==> config.mk <==
export PLATFORM = asap7
export DESIGN_NAME = mult_share_arbiter_v
export DESIGN_NICKNAME = d
export VERILOG_FILES = /design/src/rtl/mult_share_arbiter_v.sv
export SDC_FILE = /design/constraint.sdc
export NUM_CORES = 1
export LEC_CHECK = 0
export ABC_AREA = 1
export BUFFER_PORTS_ARGS = -buffer_cell BUFx2_ASAP7_75t_R
export CORE_UTILIZATION = 40
export CORNER = TC
export DETAILED_ROUTE_END_ITERATION = 10
export GPL_ROUTABILITY_DRIVEN = 0
export PLACE_DENSITY = 0.7
export SLEW_MARGIN = 15
export SYNTH_ARGS = -nofsm -noshare
export SYNTH_HDL_FRONTEND = slang
export SYNTH_SLANG_ARGS = --single-unit
export TNS_END_PERCENT = 5
==> constraint.sdc <==
# times in ps, capacitances in fF
create_clock -name i_clk -period 660 [get_ports i_clk]
set_input_delay 0 -clock i_clk [delete_from_list [all_inputs] [get_ports i_clk]]
set_output_delay 0 -clock i_clk [all_outputs]
set_load 5 [all_outputs]
==> src/rtl/mult_share_arbiter_v.sv <==
// mult_share_arbiter_v
//   Round-robin front end that shares one 4x4 unsigned multiplier between
//   two requesters. One operand pair is accepted at a time over a
//   valid/ready handshake and held in operand registers. The product is
//   captured after MUL_CYCLES cycles and returned as two nibbles over a
//   second valid/ready handshake to the requester that was granted.
//
// Ports
//   i_clk, i_rst_n               clock, async active-low reset
//   i_reqK_valid / o_reqK_ready  operand handshake of requester K
//   i_reqK_au, i_reqK_bu         4-bit unsigned operands of requester K
//   o_rspK_valid / i_rspK_ready  result handshake of requester K
//   o_fu0, o_fu1                 product[3:0], product[7:4] (shared)
//   o_busy                       operation in flight (MUL or RESP)
//   o_grant_id                   requester currently/last granted
module mult_share_arbiter_v #(
  parameter int unsigned MUL_CYCLES = 1
) (
  input  logic       i_clk,
  input  logic       i_rst_n,
  input  logic       i_req0_valid,
  input  logic       i_req1_valid,
  output logic       o_req0_ready,
  output logic       o_req1_ready,
  input  logic [3:0] i_req0_au,
  input  logic [3:0] i_req0_bu,
  input  logic [3:0] i_req1_au,
  input  logic [3:0] i_req1_bu,
  output logic       o_rsp0_valid,
  output logic       o_rsp1_valid,
  input  logic       i_rsp0_ready,
  input  logic       i_rsp1_ready,
  output logic [3:0] o_fu0,
  output logic [3:0] o_fu1,
  output logic       o_busy,
  output logic       o_grant_id
);

  localparam logic [3:0] MC = 4'(MUL_CYCLES);

  typedef enum logic [1:0] {S_IDLE, S_MUL, S_RESP} state_e;

  state_e     state_q, state_d;
  logic [3:0] cnt_q, cnt_d;
  logic       prio_q, prio_d;
  logic       gid_q, gid_d;
  logic [3:0] au_q, au_d, bu_q, bu_d;
  logic [7:0] fu_q, fu_d;

  logic       gnt;      // requester selected by the arbiter this cycle
  logic       acc;      // operand handshake completes at the next edge
  logic       rsp_hs;   // result handshake of the granted requester
  logic [7:0] prod;

  // With both valid the pointer decides; otherwise whichever is valid.
  assign gnt    = (i_req0_valid && i_req1_valid) ? prio_q : i_req1_valid;
  // Reset gates the handshake so ready never shows while in reset.
  assign acc    = i_rst_n && (state_q == S_IDLE) &&
                  (gnt ? i_req1_valid : i_req0_valid);
  assign rsp_hs = gid_q ? i_rsp1_ready : i_rsp0_ready;
  assign prod   = {4'b0, au_q} * {4'b0, bu_q};

  // State register
  always_ff @(posedge i_clk or negedge i_rst_n) begin
    if (!i_rst_n) begin
      state_q <= S_IDLE;
      cnt_q   <= '0;
      prio_q  <= 1'b0;
      gid_q   <= 1'b0;
      au_q    <= '0;
      bu_q    <= '0;
      fu_q    <= '0;
    end else begin
      state_q <= state_d;
      cnt_q   <= cnt_d;
      prio_q  <= prio_d;
      gid_q   <= gid_d;
      au_q    <= au_d;
      bu_q    <= bu_d;
      fu_q    <= fu_d;
    end
  end

  // Next state and datapath
  always_comb begin
    state_d = state_q;
    cnt_d   = cnt_q;
    prio_d  = prio_q;
    gid_d   = gid_q;
    au_d    = au_q;
    bu_d    = bu_q;
    fu_d    = fu_q;
    case (state_q)
      S_IDLE: begin
        if (acc) begin
          state_d = S_MUL;
          cnt_d   = MC;
          gid_d   = gnt;
          prio_d  = ~gnt;
          au_d    = gnt ? i_req1_au : i_req0_au;
          bu_d    = gnt ? i_req1_bu : i_req0_bu;
        end
      end
      S_MUL: begin
        cnt_d = cnt_q - 4'd1;
        if (cnt_q == 4'd1) begin
          fu_d    = prod;
          state_d = S_RESP;
        end
      end
      S_RESP: begin
        if (rsp_hs) state_d = S_IDLE;
      end
      default: state_d = S_IDLE;
    endcase
  end

  // Outputs
  always_comb begin
    o_req0_ready = acc && !gnt;
    o_req1_ready = acc && gnt;
    o_rsp0_valid = (state_q == S_RESP) && !gid_q;
    o_rsp1_valid = (state_q == S_RESP) && gid_q;
    o_busy       = (state_q != S_IDLE);
    o_grant_id   = gid_q;
    o_fu0        = fu_q[3:0];
    o_fu1        = fu_q[7:4];
  end

endmodule

==> asap7_excerpts/config.mk <==
# Some lines of asap7/config.mk
# The design's config.mk overrides what is set with ?=.
export DONT_USE_CELLS          = *x1p*_ASAP7* *xp*_ASAP7*
export DONT_USE_CELLS          += SDF* ICG*
export MIN_ROUTING_LAYER       ?= M2
export MIN_CLK_ROUTING_LAYER   ?= M4
export MAX_ROUTING_LAYER       ?= M7
==> asap7_excerpts/tech.lef <==
# Some lines of asap7/lef/asap7_tech_1x_201209.lef
LAYER M1
  TYPE ROUTING ;
  DIRECTION VERTICAL ;
  PITCH 0.036 ;
  WIDTH 0.018 ;
END M1
LAYER M2
  TYPE ROUTING ;
  DIRECTION HORIZONTAL ;
  WIDTH 0.018 ;
  PITCH 0.045 0.036 ;
END M2
LAYER M3
  TYPE ROUTING ;
  DIRECTION VERTICAL ;
  PITCH 0.036 ;
  WIDTH 0.018 ;
END M3
LAYER M4
  TYPE ROUTING ;
  DIRECTION HORIZONTAL ;
  PITCH 0.048 ;
  WIDTH 0.024 ;
END M4
LAYER M5
  TYPE ROUTING ;
  DIRECTION VERTICAL ;
  PITCH 0.048 ;
  WIDTH 0.024 ;
END M5
LAYER M6
  TYPE ROUTING ;
  DIRECTION HORIZONTAL ;
  PITCH 0.064 ;
  WIDTH 0.032 ;
END M6
LAYER M7
  TYPE ROUTING ;
  DIRECTION VERTICAL ;
  PITCH 0.064 ;
  WIDTH 0.032 ;
  TYPE ROUTING ;
  DIRECTION VERTICAL ;
END M7
# Some lines of asap7/lef/asap7sc7p5t_28_R_1x_220121a.lef
SITE asap7sc7p5t
  CLASS CORE ;
  SIZE 0.054 BY 0.270 ;
END asap7sc7p5t
==> asap7_excerpts/setRC.tcl <==
# Some lines of asap7/setRC.tcl
# Resistance in kohm and capacitance in fF, per um of wire. Final timing uses extracted values instead.
set_layer_rc -layer M2 -resistance 4.62311E-02 -capacitance 1.84542E-01
set_layer_rc -layer M3 -resistance 3.63251E-02 -capacitance 1.53955E-01
set_layer_rc -layer M4 -resistance 2.03083E-02 -capacitance 1.89434E-01
set_layer_rc -layer M5 -resistance 1.93005E-02 -capacitance 1.71593E-01
set_layer_rc -layer M6 -resistance 1.18619E-02 -capacitance 1.76146E-01
set_layer_rc -layer M7 -resistance 1.25311E-02 -capacitance 1.47030E-01
set_wire_rc -signal -resistance 3.23151E-02 -capacitance 1.73323E-01
set_wire_rc -clock -resistance 5.13971E-02 -capacitance 1.44549E-01
==> asap7_excerpts/cells.lib <==
/* Parts of the Liberty data used for synthesis and timing (excerpt, values as in the source).
   Cells: for some kinds of gate, the type with the most instances after synthesis (run 1). Some
   cells of the worst setup path after synthesis (run 1) are included. Some of that path's arcs have
   their delay table, with only the index points near the path's slews and loads. Of an arc's
   conditions, only those that set its delay on the path are kept. Further tables are examples, with
   their first few index points only. Units and nominal conditions, the same in each file, are given
   once. Other cells, attributes and tables are omitted. */
/* asap7/lib/NLDM/asap7sc7p5t_AO_RVT_TT_nldm_211120.lib.gz */
library (asap7sc7p5t_AO_RVT_TT_nldm_211120) {
  delay_model : table_lookup;
  capacitive_load_unit (1,ff);
  leakage_power_unit : "1pW";
  time_unit : "1ps";
  voltage_unit : "1V";
  input_threshold_pct_fall : 50;
  input_threshold_pct_rise : 50;
  nom_temperature : 25;
  nom_voltage : 0.7;
  output_threshold_pct_fall : 50;
  output_threshold_pct_rise : 50;
  slew_lower_threshold_pct_fall : 10;
  slew_lower_threshold_pct_rise : 10;
  slew_upper_threshold_pct_fall : 90;
  slew_upper_threshold_pct_rise : 90;
  operating_conditions (PVT_0P7V_25C) {
    process : 1;
    temperature : 25;
    voltage : 0.7;
  }
  lu_table_template (delay_template_7x7_x1) {
    variable_1 : input_net_transition;
    variable_2 : total_output_net_capacitance;
  }
  cell (AOI21x1_ASAP7_75t_R) {
    area : 0.11664;
    pin (Y) {
      direction : output;
      function : "(!A1 * !B) + (!A2 * !B)";
      timing () {
        related_pin : "A2";
        timing_sense : negative_unate;
        timing_type : combinational;
        cell_rise (delay_template_7x7_x1) {
          index_1 ("10, 20");
          index_2 ("0.36, 0.72");
          values ( \
            "10.205, 11.6247", \
            "12.4691, 14.1163" \
          );
        }
      }
    }
    pin (A1) {
      direction : input;
      capacitance : 1.11252;
      rise_capacitance : 1.09883;
      fall_capacitance : 1.11252;
    }
    pin (A2) {
      direction : input;
      capacitance : 0.963289;
      rise_capacitance : 0.963289;
      fall_capacitance : 0.962465;
    }
    pin (B) {
      direction : input;
      capacitance : 1.13437;
      rise_capacitance : 1.13437;
      fall_capacitance : 1.1324;
    }
  }
}
/* asap7/lib/NLDM/asap7sc7p5t_INVBUF_RVT_TT_nldm_220122.lib.gz */
library (asap7sc7p5t_INVBUF_RVT_TT_nldm_211120) {
  lu_table_template (delay_template_7x7_x1) {
    variable_1 : input_net_transition;
    variable_2 : total_output_net_capacitance;
  }
  cell (BUFx12f_ASAP7_75t_R) {
    area : 0.26244;
    pin (Y) {
      direction : output;
      function : "A";
      timing () {
        related_pin : "A";
        timing_sense : positive_unate;
        timing_type : combinational;
        cell_fall (delay_template_7x7_x1) {
          index_1 ("20, 40");
          index_2 ("5.76, 11.52, 23.04");
          values ( \
            "21.6225, 23.9807, 27.9103", \
            "27.5888, 30.0249, 34.0631" \
          );
        }
      }
    }
    pin (A) {
      direction : input;
      capacitance : 2.34288;
      rise_capacitance : 2.34288;
      fall_capacitance : 2.34141;
    }
  }
  cell (INVx1_ASAP7_75t_R) {
    area : 0.04374;
    leakage_power () {
      value : 51.1588;
    }
    pin (Y) {
      direction : output;
      function : "!A";
    }
    pin (A) {
      direction : input;
      capacitance : 0.619928;
      rise_capacitance : 0.619928;
      fall_capacitance : 0.619647;
    }
  }
}
/* asap7/lib/NLDM/asap7sc7p5t_SEQ_RVT_TT_nldm_220123.lib */
library (asap7sc7p5t_SEQ_RVT_TT_nldm_220123) {
  power_lut_template (passive_power_template_7x1) {
    variable_1 : input_transition_time;
  }
  cell (DFFASRHQNx1_ASAP7_75t_R) {
    area : 0.37908;
    leakage_power () {
      value : 288.555;
    }
    pin (QN) {
      direction : output;
      function : "IQN";
    }
    pin (CLK) {
      direction : input;
      capacitance : 0.462899;
      rise_capacitance : 0.462899;
      fall_capacitance : 0.461096;
      internal_power () {
        when : "(!D * !RESETN * !SETN * !QN)";
        rise_power (passive_power_template_7x1) {
          index_1 ("5, 10");
          values ( \
            "0.267014, 0.264108" \
          );
        }
      }
    }
    pin (D) {
      direction : input;
      capacitance : 0.561679;
      rise_capacitance : 0.561679;
      fall_capacitance : 0.558755;
    }
    pin (RESETN) {
      direction : input;
      capacitance : 0.73979;
      rise_capacitance : 0.73979;
      fall_capacitance : 0.737324;
    }
    pin (SETN) {
      direction : input;
      capacitance : 1.07945;
      rise_capacitance : 1.07724;
      fall_capacitance : 1.07945;
    }
    ff (IQN,IQNN) {
      clear : "!SETN";
      clocked_on : "CLK";
      next_state : "!D";
      preset : "!RESETN";
    }
  }
}
/* asap7/lib/NLDM/asap7sc7p5t_SIMPLE_RVT_TT_nldm_211120.lib.gz */
library (asap7sc7p5t_SIMPLE_RVT_TT_nldm_211120) {
  lu_table_template (delay_template_7x7_x1) {
    variable_1 : input_net_transition;
    variable_2 : total_output_net_capacitance;
  }
  power_lut_template (power_template_7x7_x1) {
    variable_1 : input_transition_time;
    variable_2 : total_output_net_capacitance;
  }
  cell (FAx1_ASAP7_75t_R) {
    area : 0.20412;
    pin (CON) {
      direction : output;
      function : "(!A * !B) + (!A * !CI) + (!B * !CI)";
    }
    pin (SN) {
      direction : output;
      function : "(A * B * !CI) + (A * !B * CI) + (!A * B * CI) + (!A * !B * !CI)";
      timing () {
        related_pin : "CI";
        timing_sense : positive_unate;
        timing_type : combinational;
        when : "(A * !B)";
        cell_rise (delay_template_7x7_x1) {
          index_1 ("10, 20, 40");
          index_2 ("2.88, 5.76");
          values ( \
            "74.2647, 125.187", \
            "77.2825, 128.524", \
            "83.7153, 134.337" \
          );
        }
      }
    }
    pin (A) {
      direction : input;
      capacitance : 1.82696;
      rise_capacitance : 1.82329;
      fall_capacitance : 1.82696;
    }
    pin (B) {
      direction : input;
      capacitance : 1.99671;
      rise_capacitance : 1.99586;
      fall_capacitance : 1.99671;
    }
    pin (CI) {
      direction : input;
      capacitance : 1.49446;
      rise_capacitance : 1.4923;
      fall_capacitance : 1.49446;
    }
  }
  cell (NAND2x1_ASAP7_75t_R) {
    area : 0.08748;
    leakage_power () {
      value : 91.2355;
    }
    pin (Y) {
      direction : output;
      function : "(!A) + (!B)";
      timing () {
        related_pin : "A";
        timing_sense : negative_unate;
        timing_type : combinational;
        cell_fall (delay_template_7x7_x1) {
          index_1 ("5, 10, 20, 40");
          index_2 ("0.72, 1.44");
          values ( \
            "7.47976, 9.5856", \
            "8.81233, 10.9406", \
            "10.6367, 13.1409", \
            "13.2224, 16.3091" \
          );
        }
      }
    }
    pin (A) {
      direction : input;
      capacitance : 0.990183;
      rise_capacitance : 0.990183;
      fall_capacitance : 0.953971;
    }
    pin (B) {
      direction : input;
      capacitance : 0.990331;
      rise_capacitance : 0.988843;
      fall_capacitance : 0.990331;
    }
  }
  cell (NOR2x1_ASAP7_75t_R) {
    area : 0.08748;
    leakage_power () {
      value : 82.0628;
    }
    pin (Y) {
      direction : output;
      function : "(!A * !B)";
      timing () {
        related_pin : "B";
        timing_sense : negative_unate;
        timing_type : combinational;
        cell_fall (delay_template_7x7_x1) {
          index_1 ("20, 40");
          index_2 ("0.72, 1.44, 2.88");
          values ( \
            "11.6821, 14.8341, 19.867", \
            "15.2783, 19.5744, 26.2043" \
          );
        }
      }
      internal_power () {
        related_pin : "B";
        rise_power (power_template_7x7_x1) {
          index_1 ("5, 10, 20");
          index_2 ("0.72, 1.44");
          values ( \
            "0.228081, 0.232551", \
            "0.22085, 0.227728", \
            "0.215885, 0.21955" \
          );
        }
      }
    }
    pin (A) {
      direction : input;
      capacitance : 1.00136;
      rise_capacitance : 0.963743;
      fall_capacitance : 1.00136;
    }
    pin (B) {
      direction : input;
      capacitance : 1.01718;
      rise_capacitance : 1.01718;
      fall_capacitance : 1.01471;
    }
  }
}
* The excerpt's cells in the synthesized netlist (run 1)
** Cells by type
- NOR2x1 :: count 27, area 2.362 µm²
- INVx1 :: count 27, area 1.181 µm²
- DFFASRHQNx1 :: count 24, area 9.098 µm²
- NAND2x1 :: count 11, area 0.962 µm²
- AOI21x1 :: count 8, area 0.933 µm²
- FAx1 :: count 3, area 0.612 µm²
- BUFx12f :: count 1, area 0.262 µm²
- other types (27) :: count 87, area 10.468 µm²
- total :: count 188, area 25.880 µm²

* Worst setup path after synthesis (run 1), arc by arc
No wires, ideal clock.
** Launch
- Path type :: reg-to-reg
- Clock arrival at the launching flip-flop :: 0.0 ps
** Arcs
- DFFASRHQNx1 :: timing arc CLK->QN, edges rise->fall, input transition 0.0 ps, fanout 1, load capacitance 2.34 fF, cell delay 62.1 ps
- BUFx12f :: timing arc A->Y, edges fall->fall, input transition 34.3 ps, fanout 6, load capacitance 8.87 fF, cell delay 27.2 ps
- NOR2x1 :: timing arc A->Y, edges fall->rise, input transition 11.3 ps, fanout 2, load capacitance 2.81 fF, cell delay 19.7 ps
- FAx1 :: timing arc CI->SN, edges rise->rise, input transition 29.0 ps, fanout 5, load capacitance 5.43 fF, cell delay 125.4 ps
- INVx1 :: timing arc A->Y, edges rise->fall, input transition 152.8 ps, fanout 2, load capacitance 1.91 fF, cell delay 34.7 ps
- NAND2x1 :: timing arc A->Y, edges fall->rise, input transition 41.9 ps, fanout 1, load capacitance 1.10 fF, cell delay 23.9 ps
- AOI21x1 :: timing arc A1->Y, edges rise->fall, input transition 24.4 ps, fanout 3, load capacitance 2.92 fF, cell delay 20.6 ps
- NOR2x1 :: timing arc B->Y, edges fall->rise, input transition 36.9 ps, fanout 2, load capacitance 2.01 fF, cell delay 22.5 ps
- NOR2x1 :: timing arc B->Y, edges rise->fall, input transition 28.3 ps, fanout 1, load capacitance 1.10 fF, cell delay 15.1 ps
- OAI21x1 :: timing arc A1->Y, edges fall->rise, input transition 15.9 ps, fanout 1, load capacitance 0.99 fF, cell delay 14.8 ps
- NAND2x1 :: timing arc A->Y, edges rise->fall, input transition 18.0 ps, fanout 1, load capacitance 0.96 fF, cell delay 11.1 ps
- AOI21x1 :: timing arc A2->Y, edges fall->rise, input transition 13.0 ps, fanout 1, load capacitance 0.56 fF, cell delay 11.7 ps
** At the end point
- Arrival time :: 388.8 ps
- Required time :: 631.4 ps
- Path slack :: 242.7 ps

==> run metrics, run 1 <==
outcome=finished clean; core area=about 63 um2; detailed-route via count=1853; clock transition at the registers of the reported paths=45 ps; WP data required=700 ps; Slew headroom=0.435; TritonCTS clock tree=built; Inserted Clock Buffers=3; Slew Viols, Final=0; post-synth top area share=0.352; Unique masters post-synth=34; Mapped Area=25.9 um2; Die ar.=just over 100 um2; Lkg Pwr=22.9 nW; ys async rst share=1.00; routed wl M4=roughly 40 um; all-layer global routing usage=0.0616; Seq/Total Area, Yosys=0.352; Setup crit end kind=register; Synthesis Warnings=1; final antenna-violating net count=0; Power Density=9900 mW/mm2; Max VDD drop=2.24 mV; # rows=29; CP max-delay cell=FAx1; Synth area leaders=DFFASRHQNx1 35%, NOR2x1 9.1%, AO221x1 5.1%; M3 wire len=228 um; WL/cell=1.34 um; final setup fails=0; IO Pins=36; first-pass GRT wire length=809 um; wire length on M2=178 um; worst-skew pair later-pin latency=51 ps; clock sinks=24; crit start category=register; DRC violations left=0; min-delay worst type=input pin to async pin; die height=10.0 um; largest net degree at the start of global routing=25; total grt overflow=0; unrepaired setup endpoints after global routing=false; Ant. Diodes=0; IO Port Bufs=35; Mapped Cells=188; period utilization=0.716; critical setup path kind=register to register; Area growth syn-to-layout=30.5%; slowest stage delay, CP=between 100 and 150 ps; fin util=0.540; setup TNS=0 ps; critical path, cell by cell=NOR2x1 > FAx1 > INVx1 > NAND2x1 > AOI21x1 > NOR2x1 > NAND2x1 > AND3x1 > AO21x2; Arr. time, crit path=between 500 and 600 ps; H-Tree Depth=1; synthesized area per cell=0.138 um2; share of layout cells above drive strength 1=0.424; crit path time final=472 ps; Synth Flop Type=DFFASRHQNx1; DR pass1 iterations=4; crit-path max FO=6; Final Skew=5.64 ps; final setup margin=around 190 ps; Post-DP HPWL=334 um; DRT iter0 DRCs=32; CTS root buffer=BUFx2; Initial Utilization=0.414; CTS Buffer Depth=2; Yosys reg bits=24; die width=10.0 um; vias per cell=5.32; final net count=316; Fmax=2.12 GHz; drt total wl=465 um; Least-Margin Pin Slew=181 ps; Fin. Hold Viols=0; area leader, netlist=DFFASRHQNx1; Synth top cells by count=27 x INVx1, 27 x NOR2x1, 24 x DFFASRHQNx1; vias in the first global route=about 1900; # Max-Cap Violations=0; dpl ws=between 150 and 200 ps
-- cell usage in the layout (no fill, tap or decap), types with 3 or more instances in the layout --
cell,n
XOR2x2,7
OR3x1,3
NOR2x2,9
BUFx2,87
INVx1,27
AND3x1,4
NOR2x1,27
DFFASRHQNx1,24
AO21x1,10
AOI21x1,8
INVx3,3
XOR2x1,3
OAI21x1,8
AND2x2,7
FAx1,3
NAND2x1,11
AO221x1,9
TIEHIx1,24
-- kinds of logic (layout without fill, tap and decap cells) --
| logic type | after synthesis | count (layout) | share of synthesized area |
|---|---|---|---|
| AND/OR/NAND/NOR | 67 | 67 | 0.257 |
| XOR/XNOR | 11 | 11 | 0.0699 |
| adder cells (fa/ha/maj) | 5 | 5 | 0.0338 |
| AO/OA/AOI/OAI | 41 | 41 | 0.185 |
| flip-flops | 24 | 24 | 0.352 |
| buffers and inverters | 39 | 118 | 0.101 |
| other | 1 | 24 | 0.00169 |
-- final cells by class --
type	instances	area, um2
multi-input combinational	124	14.1
clock inverter	1	0.0729
clock buffer	3	0.219
fill	353	28.8
inverter	30	1.39
tap	58	1.69
tie	24	1.05
timing repair buffer	84	6.12
sequential	24	9.10
-- critical path, delay by kind of cell (launching register included) --
family	cells	cell delay (ps)
compound gates	2	41
fa+ha+maj	1	145
buf+inv	1	46
flops	1	105
simple gates	5	123
-- state kept, by name, indices dropped and copies added, names as in the netlist --
name        cells
au_q            4
bu_q            4
cnt_q           4
fu_q            8
o_grant_id      1
prio_q          1
state_q         2
-- stage by stage --
stage / instance area (um2) / std cells / power (mW) / hold WS, ps
2_1_floorplan: 26.9 / 211 / 0.293 / -21.2
3_3_place_gp: 29.9 / 295 / 0.301 / 21.7
3_5_place_dp: 29.9 / 295 / 0.303 / 22.4
4_1_cts: 33.8 / 348 / 0.336 / 9.20
5_1_grt: 33.8 / 348 / 0.349 / 10.7
6_report: 33.8 / 348 / 0.334 / 5.83
-- power by group --
group          total, mW  internal, mW  switching [mW]
sequential        0.0996        0.0690          0.0305
combinational      0.215        0.0960           0.119
clock             0.0195       0.00539          0.0141
-- final timing paths --
check / startpoint / slack, ps / depth (start not counted) / endpoint
setup reg to reg: bu_q[2] / 188 / 9 / fu_q[4]
hold / removal: i_rst_n / 6 / 4 / cnt_q[0]
setup / recovery: bu_q[2] / 188 / 9 / fu_q[4]
max in group asynchronous: i_rst_n / 620 / 4 / fu_q[7]
min in group i_clk: i_req1_au[1] / 13 / 5 / au_q[1]
hold reg to reg: fu_q[2] / 53 / 1 / fu_q[2]
-- layer usage --
layer	vias up	part of all wire	track usage
M4	22	0.086	0.0237
M5	0	0.037	0.0183
M6	0	0	0
M3	78	0.49	0.128
M2	984	0.38	0.129
M1	769	-	-
M7	-	0	0
-- repair_timing --
action                     4_1_cts  5_1_grt
gates resized for setup          0        0
setup buffers                    0        0
hold buffers                    49        0
setup endpoints to repair        0        0
hold endpoints to repair        35        0
(Power assumes the default switching activity.)
==> inputs of run 2 (changes only) <==
Settings changed: ABC_AREA 1 to 0.
Clock period 660 ps to 461 ps, I/O delays scaled along.
==> run 2 against run 1 <==
Clock skew up 0.96 ps. First-iteration DRC count shrank 19%. Register-to-register slack lost 160 ps. Utilization decreased by 0.45 points.
==> run metrics, run 2 <==
Inserted Clock Buffers=3 (unchanged); period utilization=0.945 (+0.229); count of cells resized by post-cts repair=0 (unchanged); M4 Use GR=0.0260 (+0.00237); # rows=30 (+3.4%); min-delay worst type=input pin to async pin; vias in the first global route=2030 (+6.7%); crit path time final=436 ps (-36.8 ps); Largest register FFs=8 (unchanged); Fmax=2.30 GHz (+8.4%); Seq/Total Area, Yosys=0.337 (-0.0146); Arr. time, crit path=485 ps (-28 ps); DR pass1 iterations=4 (unchanged); synthesized-area fraction occupied by adder cells=0.0378 (+0.00399); simple-gate share of the synthesized area=0.204 (-0.0539); TritonCTS clock tree=built; register bank with the most flops=fu_q; crit start category=register; Most common cell on crit path=XNOR2x2; M2 usage=0.133 (+0.00404); Initial Utilization=0.409 (-0.00474); DRC violations left=0 (unchanged); synthesized area per cell=0.129 um2 (-6.6%); CP top delay family=adder cells; area leader, netlist=DFFASRHQNx1; Die ar.=104 um2 (+3.5%); total grt overflow=0 (unchanged); outcome=finished clean; Area growth syn-to-layout=30.9%; WP data required=510 ps (-190 ps); largest net degree at the start of global routing=25 (unchanged); r2r startpoint=au_q[2]; post-synthesis xor/xnor area fraction=0.0545 (-0.0153); IO Pins=36 (unchanged); clock sinks=24 (unchanged); filler-free cell count of the finished design=371 (+6.6%); share of layout cells above drive strength 1=0.469 (+0.0453); DRT iter0 DRCs=26 (-19%); Synthesis Warnings=1 (unchanged); final net count=337 (+6.6%); Crit. Startpoint=au_q[2]; M3 GRT Util=0.127 (-0.000988); Mapped Cells=210 (+12%); postcts setup bufs=0 (unchanged); first-pass GRT wire length=858 um (+6.1%); IO Port Bufs=35 (unchanged); Slew Viols, Final=0 (unchanged); commonest cells after routing, fill and taps aside=81 x BUFx2, 35 x INVx1, 24 x DFFASRHQNx1, 24 x TIEHIx1; count leader, synth=INVx1; CTS Buffer Depth=2 (unchanged); Yosys reg bits=24 (unchanged); detailed-route via count=2091 (+13%); clock transition at the registers of the reported paths=47 ps (about the same); Fin. Hold Viols=0 (unchanged); Final Skew=6.60 ps (+0.956 ps); die width=10.2 um (+1.7%); # Max-Cap Violations=0 (unchanged); CTS root buffer=BUFx2; crit-path max FO=8 (+2); drt total wl=490 um (+5.4%); Reg2Reg Depth=10 (+1); ys async rst share=1.00 (unchanged); critical setup path kind=register to register; post-synth top area share=0.337 (-0.0146); slowest stage delay, CP=92 ps (-53 ps); Filler Cell Count=370 (+4.8%); core area=66.0 um2 (+5.5%); WP buf/inv=1 (unchanged); CP max-delay cell=FAx1; commonest non-fill, non-tap cell in the layout=BUFx2; GRT busiest layer=M2; Synth top cells by count=35 x INVx1, 24 x DFFASRHQNx1, 15 x NAND2x1, 15 x OA21x2, 12 x AO21x1; worst reg2reg setup slack=25 ps (-162 ps); complex-gate fraction of the synthesized area=0.262 (+0.0771); die height=10.2 um (+1.7%); final antenna-violating net count=0 (unchanged); placed cells=324 (+9.8%); Setup crit end kind=register; Synth area leaders=DFFASRHQNx1 34%, INVx1 5.7%, OA21x2 5.7%; all-layer global routing usage=0.0638 (+0.00220); Post-DP HPWL=377 um (+13%); largest family of logic cells by synthesized area=compound AO/OA/AOI/OAI gates; worst flop-to-flop path endpoint=fu_q[6]; hold-fix buffers at CTS=43 (-12%); critical path, cell by cell=OR2x2 > XNOR2x2 > XNOR2x2 > FAx1 > INVx1 > FAx1 > OA211x2 > OAI22x1 > XNOR2x2 > OA21x2; Synth Flop Type=DFFASRHQNx1; Mapped Area=27.0 um2 (+4.3%); Unique masters post-synth=38 (+12%); Slew headroom=0.551 (+0.117); H-Tree Depth=1 (unchanged); Least-Margin Pin Slew=144 ps (-37.3 ps); Ant. Diodes=0 (unchanged); Critical Path End=fu_q[6]; design area=35.3 um2 (+4.7%); unrepaired setup endpoints after global routing=false; final setup fails=0 (unchanged); critical path depth=10 (+1); worst-skew pair later-pin latency=52 ps (about the same); vias per cell=5.64 (+5.8%); DP Area=31.9 um2 (+6.7%); WL/cell=1.32 um (-1.2%)
-- run 2: changes by cell type in the layout (fill, tap and decap cells not counted), moves of 4 or more --
cell     delta
OAI21x1     -5
OA211x2    +11
BUFx2       -6
INVx1       +8
NAND2x1     +4
AO221x1     -8
OR2x2       +8
NOR2x2      -9
OA21x2     +14
XOR2x2      -4
BUFx3      +10
NOR2x1     -17
-- run 2: layout make-up --
| cell class | count | area (um2) | share of cell area |
|---|---|---|---|
| clock buffer | 3 | 0.219 | 0.00619 |
| clock inverter | 1 | 0.0729 | 0.00206 |
| inverter | 35 | 1.53 | 0.0433 |
| multi-input combinational | 136 | 15.1 | 0.426 |
| sequential | 24 | 9.10 | 0.257 |
| tap | 60 | 1.75 | 0.0495 |
| tie | 24 | 1.05 | 0.0297 |
| timing repair buffer | 88 | 6.56 | 0.186 |
-- run 2: how the worst min path moves through the flow --
| stage | endpoint | cells after the start |
|---|---|---|
| 2_1_floorplan | au_q[0] | 0 |
| 3_3_place_gp | prio_q | 1 |
| 3_5_place_dp | prio_q | 1 |
| 4_1_cts | prio_q | 4 |
| 5_1_grt | bu_q[0] | 4 |
| 6_report | prio_q | 4 |
-- run 2: worst register-to-register path: stages (launching register included) --
cell and delay (ps):
DFFASRHQNx1 69, OR2x2 30, XNOR2x2 30, XNOR2x2 37, FAx1 92, INVx1 24, FAx1 33, OA211x2 44
OAI22x1 14, XNOR2x2 37, OA21x2 23
-- run 2: kinds of logic after synthesis --
kind of cell | after synthesis
other | 1
AND/OR/NAND/NOR | 59
XOR/XNOR | 9
adder cells (fa/ha/maj) | 6
flip-flops | 24
buffers and inverters | 49
AO/OA/AOI/OAI | 62
-- run 2: stage by stage --
step | hold slack (ps) | TNS, ps | setup slack (ps) | utilization
after floorplan | -21.2 | -20.2 | -18.6 | -
after CTS | 4.71 | 0 | 25.7 | 0.535
after global routing | 6.03 | 0 | 9.68 | 0.535
after detailed placement | 20.9 | 0 | 29.8 | 0.483
final | 2.75 | 0 | 25.4 | 0.535
after global placement | 20.2 | 0 | 36.6 | 0.483
-- run 2: layer usage --
layer	share of wire	routed length (um)	up-vias
M1	-	-	862
M2	0.37	179	1128
M3	0.49	242	81
M4	0.098	48	20
M5	0.041	20	0
M6	0	0	0
M7	0	0	-
Power of run 2 is left out: the tool's default activity adds up to more than one toggle a clock period on the data nets, which glitch-free logic cannot reach.
==> inputs of run 3 (changes only) <==
Settings changed: CORE_UTILIZATION 40 to 25, PLACE_DENSITY 0.7 to 0.52.
==> run 3 against run 2 <==
Critical path depth is the same. Clock skew shrank 1.9 ps. Sequential share of layout area shrank 0.18 points. Wire length grew 4.5%. Global-route usage shrank 2.1 points. Critical path type unchanged. Largest cell class unchanged. Highest routed layer unchanged.
==> run metrics, run 3 (synthesis results as in run 2) <==
outcome=finished clean; final setup fails=0 (unchanged); crit path time final=406 ps (-29.4 ps); detailed-route via count=2062 (-1.4%); crit start category=register; vias in the first global route=1996 (-1.7%); register bank with the most flops=fu_q; CTS Buffer Depth=2 (unchanged); slowest stage delay, CP=79 ps (-13 ps); worst reg2reg setup slack=55 ps (+29 ps); clock transition at the registers of the reported paths=39 ps (-8 ps); total grt overflow=0 (unchanged); Post-DP HPWL=399 um (+5.6%); WP data required=510 ps (about the same); Crit. Startpoint=au_q[0]; worst flop-to-flop path endpoint=fu_q[6]; largest net degree at the start of global routing=25 (unchanged); Most common cell on crit path=XNOR2x2; Setup crit end kind=register; period utilization=0.881 (-0.0639); commonest cells after routing, fill and taps aside=79 x BUFx2, 35 x INVx1, 24 x DFFASRHQNx1, 24 x TIEHIx1; # Max-Cap Violations=0 (unchanged); wire length on M2=211 um (+18%); vias per cell=5.38 (-4.5%); share of layout cells above drive strength 1=0.463 (-0.00691); hold path depth=5; Final Skew=4.72 ps (-1.89 ps); DRC violations left=0 (unchanged); Inserted Clock Buffers=3 (unchanged); H-Tree Depth=1 (unchanged); Area growth syn-to-layout=31.8%; WL/cell=1.34 um (+1.2%); critical setup path kind=register to register; fin util=0.336 (-0.199); Least-Margin Pin Slew=140 ps (-3.41 ps); DRT iter0 DRCs=70 (+170%); Arr. time, crit path=455 ps (-29 ps); CTS root buffer=BUFx2; Ant. Diodes=0 (unchanged); die height=12.4 um (+21%); commonest non-fill, non-tap cell in the layout=BUFx2; worst-skew pair later-pin latency=50 ps (-2 ps); drt total wl=512 um (+4.5%); final antenna-violating net count=0 (unchanged); clock sinks=24 (unchanged); Slew Viols, Final=0 (unchanged); CP max-delay cell=DFFASRHQNx1; Fin. Hold Viols=0 (unchanged); Initial Utilization=0.255 (-0.154); M3 wire len=244 um (+0.83%); dpl ws=54.7 ps (+24.9 ps); Fmax=2.46 GHz (+7.3%); crit-path max FO=5 (-3); hold slack=2.87 ps (+0.120 ps); DR pass1 iterations=3 (-1); r2r startpoint=au_q[0]; Filler Cell Count=555 (+50%); Slew headroom=0.562 (+0.0107); critical path, cell by cell=OR2x2 > XNOR2x2 > XNOR2x2 > FAx1 > INVx1 > FAx1 > OA211x2 > OAI22x1 > XNOR2x2 > OA21x2; IO Port Bufs=35 (unchanged); IO Pins=36 (unchanged); final net count=333 (-1.2%); die width=12.4 um (+21%); Max Used Layer=M5; Reg2Reg Depth=10 (unchanged); final setup margin=54.8 ps (+29.4 ps); Largest register FFs=8 (unchanged); postcts setup bufs=0 (unchanged); TritonCTS clock tree=built; Die ar.=154 um2 (+47%); unrepaired setup endpoints after global routing=false; WHS Endpoint=au_q[1]; routed wl M4=43 um (-10%); all-layer global routing usage=0.0428 (-0.0210); first-pass GRT wire length=869 um (+1.3%); core area=106 um2 (+60%); min-delay worst type=input pin to register; # rows=38 (+27%); HP Start=i_req0_au[1]
run 3: cell types whose count changed in the layout (fill, tap and decap cells not counted):
cell   change
INVx3      -1
BUFx2      -2
BUFx8      +1
BUFx3      -2
run 3: what timing repair did:
item / 4_1_cts / 5_1_grt
gates resized for setup: 0 / 0
hold buffers: 40 / 1
hold endpoints to repair: 34 / 1
endpoints found under the setup margin: 0 / 0
run 3: how the worst max path moves through the flow:
stage | to | slack [ps]
after floorplan | fu_q[6] | -19
after global placement | fu_q[6] | 64
after detailed placement | fu_q[6] | 55
after CTS | fu_q[6] | 52
after global routing | fu_q[6] | 42
final | fu_q[6] | 55
run 3: per-layer routing:
layer | GRT usage | vias to the layer above
M7 | 0 | -
M6 | 0 | 0
M5 | 0.00925 | 0
M4 | 0.0213 | 12
M3 | 0.0842 | 74
M2 | 0.0951 | 1121
M1 | - | 855
run 3: cell type report:
| type | count | area (um2) | area share |
|---|---|---|---|
| Sequential cell | 24 | 9.10 | 0.256 |
| Inverter | 35 | 1.53 | 0.0430 |
| Multi-Input combinational cell | 136 | 15.1 | 0.423 |
| Clock buffer | 4 | 0.394 | 0.0111 |
| Tap cell | 76 | 2.22 | 0.0623 |
| Tie cell | 24 | 1.05 | 0.0295 |
| Timing Repair Buffer | 84 | 6.24 | 0.175 |
run 3: critical path, delay by kind of cell, from the launching register on:
family / cells / cell delay (ps)
buffers and inverters: 1 / 24
AO/OA/AOI/OAI: 3 / 81
adder cells (fa/ha/maj): 2 / 87
AND/OR/NAND/NOR: 1 / 31
XOR/XNOR: 3 / 103
flip-flops: 1 / 79
run 3: stage by stage:
step | area, um2 | instances | setup TNS [ps]
after floorplan | 28.1 | 233 | -20.2
after global placement | 32.2 | 338 | 0
after detailed placement | 32.2 | 338 | 0
after CTS | 35.5 | 382 | 0
after global routing | 35.6 | 383 | 0
final | 35.6 | 383 | 0
Power of run 3 is left out for the same reason.
